--- config.mk ---
export PLATFORM = asap7
export DESIGN_NAME = msdf_feed_seq_flat
export DESIGN_NICKNAME = d
export VERILOG_FILES = /design/src/rtl/msdf_feed_seq_pkg.sv /design/src/rtl/msdf_feed_seq_if.sv /design/src/rtl/msdf_feed_pipe.sv /design/src/rtl/msdf_feed_seq.sv /design/src/flat_wrapper.sv
export SDC_FILE = /design/constraint.sdc
export NUM_CORES = 1
export LEC_CHECK = 0
export CORE_MARGIN = 1.2
export CORE_UTILIZATION = 39
export CORNER = WC
export DETAILED_ROUTE_END_ITERATION = 12
export DONT_BUFFER_PORTS = 1
export PLACE_DENSITY = 0.65
export SYNTH_ARGS = -nofsm -noshare
export SYNTH_HDL_FRONTEND = slang
export SYNTH_HIERARCHICAL = 1
export SYNTH_MINIMUM_KEEP_SIZE = 0
export SYNTH_SLANG_ARGS = --single-unit
--- constraint.sdc ---
# times in ps, capacitances in fF
create_clock -name clk -period 1270 [get_ports clk]
set_input_delay 317.5 -clock clk [delete_from_list [all_inputs] [get_ports clk]]
set_output_delay 317.5 -clock clk [all_outputs]
set_load 2 [all_outputs]
--- src/rtl/msdf_feed_seq_pkg.sv ---
// Shared definitions for the MSDF operand-feed sequencer: FSM encoding,
// default widths and codes, and the slot-counter width helper.
package msdf_feed_pkg;

  localparam logic [2:0] ST_IDLE   = 3'd0;
  localparam logic [2:0] ST_PRE    = 3'd1;
  localparam logic [2:0] ST_STREAM = 3'd2;
  localparam logic [2:0] ST_FILL   = 3'd3;
  localparam logic [2:0] ST_FINISH = 3'd4;

  localparam int DIGIT_W_DEF   = 192;
  localparam int LAST_CODE_DEF = 4;

  localparam logic [DIGIT_W_DEF-1:0] DIGIT_ZERO = '0;

  // Slot counter width; never below one bit so tiny jobs still elaborate.
  function automatic int slotWidth(input int totalDigits);
    return (totalDigits > 2) ? $clog2(totalDigits) : 1;
  endfunction

endpackage

--- src/rtl/msdf_feed_seq_if.sv ---
// Job, input-stream, weight-memory and output-operand signals of the
// feed sequencer bundled as one interface.
interface msdf_feed_seq_if
  import msdf_feed_pkg::*;
#(
  parameter int DIGIT_W = DIGIT_W_DEF,
  parameter int ADDR_W  = 9
);
  logic               start_valid;
  logic [ADDR_W-1:0]  start_base;
  logic               start_ready;
  logic [DIGIT_W-1:0] dataInArray_0;
  logic               pValidArray_0;
  logic               readyArray_0;
  logic [ADDR_W-1:0]  mem_addr;
  logic               mem_en;
  logic [DIGIT_W-1:0] mem_rdata;
  logic [DIGIT_W-1:0] dataOutArray_0;
  logic [DIGIT_W-1:0] dataOutArray_1;
  logic               lastOut;
  logic               validArray_0;
  logic               nReadyArray_0;
  logic               done;

  modport slave (
    input  start_valid, start_base, dataInArray_0, pValidArray_0, mem_rdata, nReadyArray_0,
    output start_ready, readyArray_0, mem_addr, mem_en, dataOutArray_0, dataOutArray_1,
           lastOut, validArray_0, done
  );

  modport master (
    output start_valid, start_base, dataInArray_0, pValidArray_0, mem_rdata, nReadyArray_0,
    input  start_ready, readyArray_0, mem_addr, mem_en, dataOutArray_0, dataOutArray_1,
           lastOut, validArray_0, done
  );
endinterface

--- src/rtl/msdf_feed_pipe.sv ---
// Stall-able delay line carrying {valid, last, op0} so op0 arrives together
// with the weight word leaving the fixed-latency memory.
module msdf_feed_pipe #(
  parameter int DATA_W = 192,
  parameter int STAGES = 2
) (
  input  logic              clk,
  input  logic              rst,
  input  logic              en,
  input  logic              inVld,
  input  logic              inLast,
  input  logic [DATA_W-1:0] inOp0,
  output logic              outVld,
  output logic              outLast,
  output logic [DATA_W-1:0] outOp0,
  output logic              anyVld
);

  logic [STAGES-1:0] vld_p;
  logic [STAGES-1:0] last_p;
  logic [DATA_W-1:0] op0_p [STAGES];

  // Control bits shift on enable and clear on reset.
  always_ff @(posedge clk or posedge rst) begin
    if (rst) begin
      vld_p  <= '0;
      last_p <= '0;
    end else if (en) begin
      vld_p[0]  <= inVld;
      last_p[0] <= inLast;
      for (int i = 1; i < STAGES; i++) begin
        vld_p[i]  <= vld_p[i-1];
        last_p[i] <= last_p[i-1];
      end
    end
  end

  // Operand data shifts with the same enable; qualified by vld_p downstream.
  always_ff @(posedge clk) begin
    if (en) begin
      op0_p[0] <= inOp0;
      for (int i = 1; i < STAGES; i++) op0_p[i] <= op0_p[i-1];
    end
  end

  assign outVld  = vld_p[STAGES-1];
  assign outLast = last_p[STAGES-1] & vld_p[STAGES-1];
  assign outOp0  = op0_p[STAGES-1];
  assign anyVld  = |vld_p;

endmodule

--- src/rtl/msdf_feed_seq.sv ---
// Operand-feed sequencer for an MSDF dot unit: per job emits TOTAL_DIGITS
// slots pairing a zero/streamed/last-marker digit with a weight word read
// from base+slot. The whole pipe, including the memory, stalls as one unit.
module msdf_feed_seq
  import msdf_feed_pkg::*;
#(
  parameter int DIGIT_W      = DIGIT_W_DEF,
  parameter int ADDR_W       = 9,
  parameter int PRE_DIGITS   = 4,
  parameter int A_DIGITS     = 3,
  parameter int TOTAL_DIGITS = 25,
  parameter int MEM_LAT      = 2,
  parameter int LAST_CODE    = LAST_CODE_DEF
) (
  input logic          clk,
  input logic          rst,
  msdf_feed_seq_if.slave bus
);

  localparam int SLOT_W = slotWidth(TOTAL_DIGITS);
  localparam logic [SLOT_W-1:0]  SLOT_PRE_END = SLOT_W'(PRE_DIGITS - 1);
  localparam logic [SLOT_W-1:0]  SLOT_A_END   = SLOT_W'(PRE_DIGITS + A_DIGITS - 1);
  localparam logic [SLOT_W-1:0]  SLOT_LAST    = SLOT_W'(TOTAL_DIGITS - 1);
  localparam logic [DIGIT_W-1:0] LAST_WORD    = DIGIT_W'(LAST_CODE);

  logic [2:0]         state;
  logic [SLOT_W-1:0]  slot;
  logic [ADDR_W-1:0]  base;
  logic               adv;
  logic               inject;
  logic               injLast;
  logic [DIGIT_W-1:0] injOp0;
  logic               outVld;
  logic               outLast;
  logic               anyVld;
  logic [DIGIT_W-1:0] outOp0;

  // Everything moves unless a valid output is being held by downstream.
  assign adv = ~outVld | bus.nReadyArray_0;

  // Pick what, if anything, enters the pipe this cycle.
  always_comb begin
    inject  = 1'b0;
    injLast = 1'b0;
    injOp0  = DIGIT_W'(DIGIT_ZERO);
    case (state)
      ST_PRE: inject = adv;
      ST_STREAM: begin
        inject = adv & bus.pValidArray_0;
        injOp0 = bus.dataInArray_0;
      end
      ST_FILL: begin
        inject = adv;
        if (slot == SLOT_LAST) begin
          injLast = 1'b1;
          injOp0  = LAST_WORD;
        end
      end
      default: ;
    endcase
  end

  // Job FSM, slot counter and latched base address.
  always_ff @(posedge clk or posedge rst) begin
    if (rst) begin
      state <= ST_IDLE;
      slot  <= '0;
      base  <= '0;
    end else begin
      if (inject) slot <= slot + SLOT_W'(1);
      case (state)
        ST_IDLE: begin
          if (bus.start_valid) begin
            base  <= bus.start_base;
            slot  <= '0;
            state <= (PRE_DIGITS > 0) ? ST_PRE : ST_STREAM;
          end
        end
        ST_PRE:    if (inject && slot == SLOT_PRE_END) state <= ST_STREAM;
        ST_STREAM: if (inject && slot == SLOT_A_END)   state <= ST_FILL;
        ST_FILL:   if (inject && slot == SLOT_LAST)    state <= ST_FINISH;
        ST_FINISH: if (!anyVld)                        state <= ST_IDLE;
        default:   state <= ST_IDLE;
      endcase
    end
  end

  msdf_feed_pipe #(
    .DATA_W (DIGIT_W),
    .STAGES (MEM_LAT)
  ) uPipe (
    .clk     (clk),
    .rst     (rst),
    .en      (adv),
    .inVld   (inject),
    .inLast  (injLast),
    .inOp0   (injOp0),
    .outVld  (outVld),
    .outLast (outLast),
    .outOp0  (outOp0),
    .anyVld  (anyVld)
  );

  // The address follows the slot counter; only injection cycles matter.
  assign bus.mem_addr       = base + ADDR_W'(slot);
  assign bus.mem_en         = adv;
  assign bus.start_ready    = (state == ST_IDLE);
  assign bus.readyArray_0   = (state == ST_STREAM) & adv;
  assign bus.validArray_0   = outVld;
  assign bus.dataOutArray_0 = outVld ? outOp0 : '0;
  assign bus.dataOutArray_1 = outVld ? bus.mem_rdata : '0;
  assign bus.lastOut        = outLast;
  assign bus.done           = (state == ST_FINISH) & ~anyVld;

endmodule

--- src/flat_wrapper.sv ---
// flat-port wrapper written by rule: the top's interface ports become plain ports
module msdf_feed_seq_flat import msdf_feed_pkg::*;
#(
  parameter int DIGIT_W      = DIGIT_W_DEF,
  parameter int ADDR_W       = 9,
  parameter int PRE_DIGITS   = 4,
  parameter int A_DIGITS     = 3,
  parameter int TOTAL_DIGITS = 25,
  parameter int MEM_LAT      = 2,
  parameter int LAST_CODE    = LAST_CODE_DEF
)
  (clk, rst, bus_start_valid, bus_start_base, bus_dataInArray_0, bus_pValidArray_0, bus_mem_rdata, bus_nReadyArray_0, bus_start_ready, bus_readyArray_0, bus_mem_addr, bus_mem_en, bus_dataOutArray_0, bus_dataOutArray_1, bus_lastOut, bus_validArray_0, bus_done);
  msdf_feed_seq_if #(.DIGIT_W(DIGIT_W), .ADDR_W(ADDR_W)) bus_i ();
  input logic clk;
  input logic rst;
  input wire logic [$bits(bus_i.start_valid)-1:0] bus_start_valid;
  input wire logic [$bits(bus_i.start_base)-1:0] bus_start_base;
  input wire logic [$bits(bus_i.dataInArray_0)-1:0] bus_dataInArray_0;
  input wire logic [$bits(bus_i.pValidArray_0)-1:0] bus_pValidArray_0;
  input wire logic [$bits(bus_i.mem_rdata)-1:0] bus_mem_rdata;
  input wire logic [$bits(bus_i.nReadyArray_0)-1:0] bus_nReadyArray_0;
  output wire logic [$bits(bus_i.start_ready)-1:0] bus_start_ready;
  output wire logic [$bits(bus_i.readyArray_0)-1:0] bus_readyArray_0;
  output wire logic [$bits(bus_i.mem_addr)-1:0] bus_mem_addr;
  output wire logic [$bits(bus_i.mem_en)-1:0] bus_mem_en;
  output wire logic [$bits(bus_i.dataOutArray_0)-1:0] bus_dataOutArray_0;
  output wire logic [$bits(bus_i.dataOutArray_1)-1:0] bus_dataOutArray_1;
  output wire logic [$bits(bus_i.lastOut)-1:0] bus_lastOut;
  output wire logic [$bits(bus_i.validArray_0)-1:0] bus_validArray_0;
  output wire logic [$bits(bus_i.done)-1:0] bus_done;
  assign bus_i.start_valid = bus_start_valid;
  assign bus_i.start_base = bus_start_base;
  assign bus_i.dataInArray_0 = bus_dataInArray_0;
  assign bus_i.pValidArray_0 = bus_pValidArray_0;
  assign bus_i.mem_rdata = bus_mem_rdata;
  assign bus_i.nReadyArray_0 = bus_nReadyArray_0;
  assign bus_start_ready = bus_i.start_ready;
  assign bus_readyArray_0 = bus_i.readyArray_0;
  assign bus_mem_addr = bus_i.mem_addr;
  assign bus_mem_en = bus_i.mem_en;
  assign bus_dataOutArray_0 = bus_i.dataOutArray_0;
  assign bus_dataOutArray_1 = bus_i.dataOutArray_1;
  assign bus_lastOut = bus_i.lastOut;
  assign bus_validArray_0 = bus_i.validArray_0;
  assign bus_done = bus_i.done;
  msdf_feed_seq #(.DIGIT_W(DIGIT_W), .ADDR_W(ADDR_W), .PRE_DIGITS(PRE_DIGITS), .A_DIGITS(A_DIGITS), .TOTAL_DIGITS(TOTAL_DIGITS), .MEM_LAT(MEM_LAT), .LAST_CODE(LAST_CODE)) u_core (.clk(clk), .rst(rst), .bus(bus_i));
endmodule
==> impl_metrics.py, run 1 <==
metrics = {
    "grt": {
        "grt_use_total_pct": 8.99,
        "grt_first_pass_wirelength_um": 9760,
        "overflow": 0,
        "grt_max_degree": 107,
        "grt_pass1_vias": 15400,
    },
    "route": {
        "drc": 0,
        "drt_iter0_markers": 346,
        "detail-route-antenna-nets": 0,
        "viasPerCell": 6.88,
        "wirelength_um": 7070,
        "dr.pass1.iters": 4,
        "vias": 16400,
        "wire_per_inst_um": 2.96,
    },
    "sta": {
        "setup_viol": 0,
        "final_max_slew_viol_count": 0,
        "relSlewSlack_pct": 18.5,
        "fin_worst_hold_slack_ps": 79.4,
        "setup_tns_ps": 0,
        "finalCriticalPeriod_ps": 1032,
        "rsz0062_at_grt": "false",
        "finalClockSkew_ps": 18.0,
        "worstMarginPinSlew_ps": 261,
        "min_period_over_period_pct": 81.2,
        "hold_viol": 0,
        "fmaxAchievable_mhz": 969,
    },
    "placement": {
        "portBuffers": 0,
        "place_congestion": 0.608,
        "hpwl_um": 5690,
    },
    "cells_and_area": {
        "layout_common_cells": "AND2x2, DFFHQNx1, INVx1",
        "diodes": 0,
        "mostFrequentLayoutCell": "AND2x2",
        "final_net_count": 2521,
        "layout-drive-gt1-share_pct": 41.1,
        "area_growth_pct": -2.54,
    },
    "yosys": {
        "ys_types": 36,
        "synth_seq_cells": 405,
        "seq_area_frac_synth_pct": 41.6,
        "syn-cell-area_um2": 288,
        "yosys_warnings": 34,
        "synth_cells": 2405,
        "syn_avg_cell_area_um2": 0.120,
    },
    "clock_tree": {
        "cts_root_buf": "BUFx8",
        "clock_latency_ps": 144,
        "cts_max_path_buffers": 3,
        "postCtsSetupBuffers": 0,
        "cts.repair.resized": 0,
        "cts_sinks": 405,
        "cts_tree": "done",
        "htreeDepth": 1,
        "hold_buffers": 0,
        "clk_pin_slew_worst_paths_ps": 25,
        "cts_buffers": 25,
    },
    "die": {
        "die_w_um": 29.6,
        "die_area_um2": 875,
        "row_count": 100,
        "die_h_um": 29.6,
        "pin_count": 797,
        "fp.coreArea_um2": 732,
        "initial_core_util_pct": 39.4,
    },
    "setup_path": {
        "max_stage_delay_ps": 133,
        "end_kind": "output port",
        "worst_ep_arrival_time_ps": 714,
        "path_cells": "INVx4 > BUFx5 > BUFx3 > AND2x2",
        "required_ps": 953,
        "startpoint_type": "flip-flop",
        "crit_slowest_cell": "BUFx5",
        "path_max_fanout": 101,
        "crit_type": "flip-flop to output port",
    },
    "run_status": {
        "status": "complete, no violations",
    },
    "job": {
        "drv_cap": 0,
    },
    "power_and_ir_drop": {
        "peakVddDrop_v": 0.00246,
        "p_leak_nw": 3490,
        "power_density_nw_per_um2": 5370,
    },
    "hold_path": {
        "holdCritPathClass": "flip-flop to flip-flop",
    },
}
state kept, by name, summed over array words and instances, names as in the netlist:
name / count
u_core/state: 3
u_core/uPipe/vld_p: 2
u_core/base: 9
u_core/uPipe/op0_p: 384
u_core/slot: 5
u_core/uPipe/last_p: 2
stage by stage:
stage	setup WS [ps]	util [%]	instances	power [mW]	instance area, um2
finish	238	38.4	2389	1.51	281
global route	196	38.4	2389	1.56	281
CTS	258	38.4	2389	1.52	281
detailed placement	390	36.9	2345	1.29	270
global placement	396	36.9	2345	1.28	270
floorplan	507	-	2424	1.32	289
cells in the mapped netlist, drive strengths merged:
cell	instances	area (um2)
AND2	582	50.9
AND3	9	0.787
AND4	3	0.321
AND5	2	0.233
AO21	201	17.6
AOI21	2	0.233
AOI211	1	0.175
BUF	348	28.2
DFFASRHQN	21	7.96
DFFHQN	384	112
FA	2	0.408
INV	213	9.36
MAJ	5	0.656
NAND2	208	18.2
NOR2	196	17.2
OA21	207	21.1
OA211	1	0.117
OA22	1	0.146
OA222	1	0.175
OAI21	1	0.117
OR2	1	0.0875
OR3	3	0.277
OR4	1	0.117
TIEHI	2	0.0875
XNOR2	5	0.816
XOR2	5	0.802
final timing paths:
kind | from | end | slack (ps) | cells after the start
setup / recovery | u_core/uPipe/vld_p[1] | bus_dataOutArray_0[87] | 238 | 4
hold / removal | u_core/uPipe/op0_p[0][84] | u_core/uPipe/op0_p[0][276] | 79 | 2
setup reg to reg | u_core/uPipe/vld_p[1] | u_core/uPipe/op0_p[0][21] | 399 | 7
hold reg to reg | u_core/uPipe/op0_p[0][84] | u_core/uPipe/op0_p[0][276] | 79 | 2
max in group asynchronous | rst | u_core/base[8] | 1010 | 1
min in group asynchronous | rst | u_core/uPipe/last_p[1] | 155 | 1
cell families (layout without fill, tap and decap cells):
kind of cell               Yosys count  count (layout)  share of synthesized area [%]
AOI/OAI and AO/OA                  415             415                           13.8
xor gates and xnor gates            10              10                          0.562
adders and majority gates            7               7                          0.369
buffers and inverters              561             275                           13.0
DFF                                405             405                           41.6
other                                2              21                         0.0304
and+or+nand+nor                   1005            1005                           30.6
final cells by class:
cell class                      instances  area (um2)
Clock inverter                          7        1.18
Fill cell                            3386         451
Inverter                              213        9.40
Tap cell                              251        7.32
Tie cell                               21       0.919
Multi-Input combinational cell       1437         131
Timing Repair Buffer                   18        2.06
Clock buffer                           37        9.39
Sequential cell                       405         120
per-layer routing:
layer  vias to the layer above  routed length (um)  track usage, %
M1                        6524                   -               -
M2                        8281                2210            15.8
M6                           0                  60           0.723
M5                          18                 817            5.24
M7                           -                   0               0
M3                        1153                2860            16.5
M4                         470                1120            6.86
critical path, delay by kind of cell, from the launching register on:
family        cells  cell delay (ps)
simple gates      1               62
flops             1              122
buf+inv           3              322
report_power, final:
| part | switching (mW) | total (mW) | internal (mW) |
|---|---|---|---|
| registers | 0.0706 | 0.616 | 0.544 |
| logic | 0.353 | 0.660 | 0.305 |
| clock network | 0.108 | 0.232 | 0.124 |
Power figures use the tool's default switching activity.
==> run 2: changes to the inputs <==
--- a/config.mk
+++ b/config.mk
@@ -10,7 +10,7 @@
 export CORNER = WC
 export DETAILED_ROUTE_END_ITERATION = 12
 export DONT_BUFFER_PORTS = 1
-export PLACE_DENSITY = 0.65
+export PLACE_DENSITY = 0.67
 export SYNTH_ARGS = -nofsm -noshare
 export SYNTH_HDL_FRONTEND = slang
 export SYNTH_HIERARCHICAL = 1
==> constraint.sdc (replaced) <==
# times in ps, capacitances in fF
create_clock -name clk -period 885 [get_ports clk]
set_input_delay 221.25 -clock clk [delete_from_list [all_inputs] [get_ports clk]]
set_output_delay 221.25 -clock clk [all_outputs]
set_load 2 [all_outputs]
==> impl_metrics.py, run 2 (synthesis gave the netlist of run 1 again) <==
metrics = {
    "setup_path": {
        "crit_top_cell": "MAJx2",
        "crit_type": "flip-flop to output port",
        "ff2ff_path_depth": 6,
        "required_ps": 664,
        "cp_top_family": "adder cells",
        "path_max_fanout": 4,
        "startpoint_type": "flip-flop",
        "max_stage_delay_ps": 107,
        "worst-path-buf-inv": 1,
        "end_kind": "output port",
        "worst_ep_arrival_time_ps": 616,
        "path_cells": "INVx1 > FAx1 > MAJx2 > MAJx2 > MAJx2 > OR3x2 > XOR2x2",
        "cp_num_cells": 7,
        "crit_slowest_cell": "DFFASRHQNx1",
    },
    "sta": {
        "setup_viol": 0,
        "setup_tns_ps": 0,
        "worstMarginPinSlew_ps": 263,
        "final_max_slew_viol_count": 0,
        "hold_viol": 0,
        "fmaxAchievable_mhz": 1190,
        "rsz0062_at_grt": "false",
        "finalClockSkew_ps": 15.6,
        "min_period_over_period_pct": 94.6,
        "relSlewSlack_pct": 17.9,
        "finalWorstSetupSlack_ps": 47.7,
        "finalCriticalPeriod_ps": 837,
    },
    "cells_and_area": {
        "post-route-util_pct": 38.4,
        "layout_common_cells": "AND2x2, DFFHQNx1, INVx1",
        "design_area_um2": 281,
        "largest_register": "u_core/uPipe/op0_p",
        "largest_reg_flops": 384,
        "layout-drive-gt1-share_pct": 41.3,
        "top_regs": "u_core/uPipe/op0_p (384), u_core/base (9), u_core/slot (5)",
        "seq_area_um2": 120,
        "stdcell_count": 2395,
        "diodes": 0,
        "area_growth_pct": -2.54,
        "final_net_count": 2528,
        "mostFrequentLayoutCell": "AND2x2",
        "multi_input_area_um2": 131,
        "fillers": 3330,
    },
    "grt": {
        "grt_max_degree": 103,
        "grt_use_total_pct": 9.50,
        "grt_pass1_vias": 15500,
        "grt_first_pass_wirelength_um": 10100,
        "overflow": 0,
    },
    "clock_tree": {
        "cts_tree": "done",
        "postCtsSetupBuffers": 0,
        "clock_latency_ps": 139,
        "cts_max_path_buffers": 3,
        "cts_sinks": 405,
        "cts.repair.resized": 0,
        "clk_pin_slew_worst_paths_ps": 24,
        "cts_root_buf": "BUFx8",
        "cts_buffers": 24,
        "htreeDepth": 1,
        "hold_buffers": 0,
    },
    "power_and_ir_drop": {
        "p_leak_nw": 3500,
        "pwr-share-clk_pct": 14.9,
        "netSwitchingPower_mw": 0.764,
        "seq_power_share_pct": 40.8,
        "peakVddDrop_v": 0.00517,
        "p_int_mw": 1.40,
        "p_sw_share_pct": 35.3,
        "pwr-share-comb_pct": 44.2,
        "power_density_nw_per_um2": 7700,
    },
    "placement": {
        "hpwl_um": 6040,
        "portBuffers": 0,
        "dpl.cell_count": 2352,
        "place_congestion": 0.621,
        "dpl_worst_slack_ps": 198,
        "place_area_um2": 271,
    },
    "route": {
        "drc": 0,
        "wirelength_um": 7450,
        "wl_m3_um": 2940,
        "wire_per_inst_um": 3.11,
        "wl_m4_um": 1250,
        "detail-route-antenna-nets": 0,
        "dr.pass1.iters": 4,
        "drt_iter0_markers": 412,
        "wl_m2_um": 2300,
        "vias": 16600,
        "viasPerCell": 6.95,
    },
    "die": {
        "fp.coreArea_um2": 732,
        "pin_count": 797,
        "row_count": 100,
        "die_w_um": 29.6,
        "initial_core_util_pct": 39.4,
        "die_area_um2": 875,
        "die_h_um": 29.6,
    },
    "run_status": {
        "status": "complete, no violations",
    },
    "hold_path": {
        "holdCritPathClass": "input pin to async pin",
    },
    "job": {
        "drv_cap": 0,
    },
}
==> run 2: routing by layer <==
layer	vias up	share of wire (%)	global-route usage (%)
M4	511	17	7.75
M3	1168	40	16.8
M7	-	0	0
M6	0	0.63	0.597
M2	8401	31	16.6
M5	26	12	6.01
M1	6537	-	-
==> run 2: path summary, 6_finish.rpt <==
path | from | end | slack (ps)
worst max-delay path | u_core/slot[1] | bus_mem_addr[7] | 48
worst min-delay path | rst | u_core/uPipe/last_p[0] | 67
worst max register to register | u_core/uPipe/vld_p[1] | u_core/uPipe/op0_p[0][380] | 262
min in group clk | bus_start_valid | u_core/slot[1] | 80
max in group asynchronous | rst | u_core/base[2] | 717
worst min register to register | u_core/uPipe/op0_p[0][162] | u_core/uPipe/op0_p[0][354] | 84
==> run 2: layout make-up <==
class / count / area share [%]
Clock inverter: 4 / 0.130
Multi-Input combinational cell: 1437 / 46.5
Tie cell: 21 / 0.327
Sequential cell: 405 / 42.7
Tap cell: 251 / 2.61
Timing Repair Buffer: 26 / 1.01
Inverter: 213 / 3.35
Clock buffer: 38 / 3.35
==> run 2: power groups by stage <==
stage          Combinational (mW)  Sequential (mW)  Clock, mW
2_1_floorplan                1.00            0.887          0
3_3_place_gp                0.945            0.898          0
3_5_place_dp                0.955            0.900          0
4_1_cts                     0.958            0.884      0.328
5_1_grt                      1.01            0.893      0.340
6_report                    0.957            0.883      0.323
==> run 2: worst reg2reg max path, stage delays in order (launching register included) <==
cell and delay, ps:
DFFASRHQNx1 120, INVx4 73, INVx1 45, OR2x4 104, BUFx5 124, NAND2x1 88
OA21x2 40
==> run 2: per-stage QoR <==
step	power [mW]	hold WS, ps
6_report	2.16	66.7
3_3_place_gp	1.84	86.6
5_1_grt	2.24	55.0
2_1_floorplan	1.89	82.4
4_1_cts	2.17	59.3
3_5_place_dp	1.85	87.0
==> run 3: changes to the inputs <==
--- a/config.mk
+++ b/config.mk
@@ -10,7 +10,8 @@
 export CORNER = WC
 export DETAILED_ROUTE_END_ITERATION = 12
 export DONT_BUFFER_PORTS = 1
-export PLACE_DENSITY = 0.67
+export GPL_TIMING_DRIVEN = 0
+export PLACE_DENSITY = 0.55
 export SYNTH_ARGS = -nofsm -noshare
 export SYNTH_HDL_FRONTEND = slang
 export SYNTH_HIERARCHICAL = 1
==> impl_metrics.py, run 3 (synthesis gave the netlist of run 1 again) <==
metrics = {
    "cells_and_area": {
        "layout_common_cells": "AND2x2, DFFHQNx1, BUFx2",
        "largest_register": "u_core/uPipe/op0_p",
        "area_growth_pct": 6.25,
        "final_net_count": 2851,
        "diodes": 0,
        "layout-drive-gt1-share_pct": 48.9,
        "top_regs": "u_core/uPipe/op0_p (384), u_core/base (9), u_core/slot (5)",
        "mostFrequentLayoutCell": "AND2x2",
        "largest_reg_flops": 384,
    },
    "sta": {
        "relSlewSlack_pct": 28.3,
        "finalCriticalPeriod_ps": 832,
        "rsz0062_at_grt": "false",
        "finalClockSkew_ps": 14.1,
        "worstMarginPinSlew_ps": 230,
        "setup_viol": 0,
        "hold_viol": 0,
        "setup_tns_ps": 0,
        "finalWorstSetupSlack_ps": 53.1,
        "min_period_over_period_pct": 94.0,
        "final_max_slew_viol_count": 0,
        "fmaxAchievable_mhz": 1200,
    },
    "clock_tree": {
        "cts_tree": "done",
        "htreeDepth": 1,
        "cts_buffers": 25,
        "cts_root_buf": "BUFx8",
        "clk_pin_slew_worst_paths_ps": 24,
        "cts_sinks": 405,
        "postCtsSetupBuffers": 0,
        "hold_buffers": 0,
        "clock_latency_ps": 137,
        "cts.repair.resized": 0,
        "cts_max_path_buffers": 3,
    },
    "setup_path": {
        "critPathLaunch": "u_core/slot[0]",
        "end_kind": "output port",
        "path_max_fanout": 5,
        "startpoint_type": "flip-flop",
        "crit_type": "flip-flop to output port",
        "r2r_start": "u_core/uPipe/vld_p[1]",
        "crit_path_end": "bus_mem_addr[7]",
        "rr_endpoint": "u_core/uPipe/op0_p[0][379]",
        "reg2reg_slack_ps": 271,
        "worst_ep_arrival_time_ps": 611,
        "required_ps": 664,
        "ff2ff_path_depth": 9,
    },
    "placement": {
        "dpl_worst_slack_ps": 198,
        "hpwl_um": 6890,
        "place_congestion": 0.609,
        "portBuffers": 0,
    },
    "route": {
        "vias": 18400,
        "wl_m4_um": 1440,
        "wl_m3_um": 3340,
        "viasPerCell": 6.75,
        "dr.pass1.iters": 4,
        "wire_per_inst_um": 3.10,
        "drt_iter0_markers": 241,
        "drc": 0,
        "detail-route-antenna-nets": 0,
        "wirelength_um": 8440,
        "wl_m2_um": 3040,
    },
    "job": {
        "drv_cap": 0,
    },
    "die": {
        "die_area_um2": 875,
        "die_h_um": 29.6,
        "die_w_um": 29.6,
        "initial_core_util_pct": 39.4,
        "row_count": 100,
        "pin_count": 797,
        "fp.coreArea_um2": 732,
    },
    "hold_path": {
        "holdCritPathClass": "input pin to async pin",
    },
    "power_and_ir_drop": {
        "peakVddDrop_v": 0.00321,
        "p_leak_nw": 3930,
        "power_density_nw_per_um2": 7670,
    },
    "grt": {
        "grt_pass1_vias": 17400,
        "grt_first_pass_wirelength_um": 11500,
        "grt_use_total_pct": 10.9,
        "grt_max_degree": 22,
        "overflow": 0,
    },
    "run_status": {
        "status": "complete, no violations",
    },
}
## run 3: where the power goes
part	internal, mW	switching (mW)
clock network	0.175	0.151
registers	0.781	0.0978
logic	0.559	0.580
total	1.51	0.828
## run 3: worst max-delay path, cell delays in order (launching register included)
cell and delay [ps]:
DFFASRHQNx1 120, NOR2x1 34, FAx1 41, MAJx2 53, MAJx2 48, MAJx2 47, OR3x2 66, XOR2x2 62
## run 3: area by class of cell
class	instances	area, um2
Fill cell	3765	426
Multi-Input combinational cell	1437	131
Sequential cell	405	120
Clock inverter	4	0.335
Tap cell	251	7.32
Inverter	213	9.36
Tie cell	21	0.919
Clock buffer	40	9.51
Buffer	348	28.2
## run 3: per-stage QoR
stage	power, mW	hold WS, ps	instance area (um2)	utilization (%)	std cells
floorplan	1.89	82.4	289	-	2424
global placement	2.04	85.5	296	40.5	2675
detailed placement	2.05	85.3	296	40.5	2675
CTS	2.37	58.8	306	41.8	2719
global route	2.44	55.8	306	41.8	2719
finish	2.35	66.4	306	41.8	2719
## run 3: worst min path at each step
stage | from | end | slack [ps] | depth (start not counted)
after floorplan | u_core/uPipe/last_p[1] | u_core/uPipe/last_p[1] | 82 | 1
after global placement | u_core/uPipe/last_p[1] | u_core/uPipe/last_p[1] | 85 | 1
after detailed placement | u_core/uPipe/last_p[1] | u_core/uPipe/last_p[1] | 85 | 1
after CTS | rst | u_core/uPipe/vld_p[0] | 59 | 1
after global routing | rst | u_core/uPipe/vld_p[1] | 56 | 1
final | rst | u_core/uPipe/vld_p[1] | 66 | 1
## run 3: per-layer routing
layer / GRT usage, % / vias to the layer above / share of wire (%)
M1: - / 7185 / -
M4: 8.98 / 498 / 17
M2: 22.1 / 9375 / 36
M6: 0.0702 / 2 / 0.11
M5: 3.87 / 10 / 7.3
M3: 19.3 / 1284 / 40
M7: 0 / - / 0
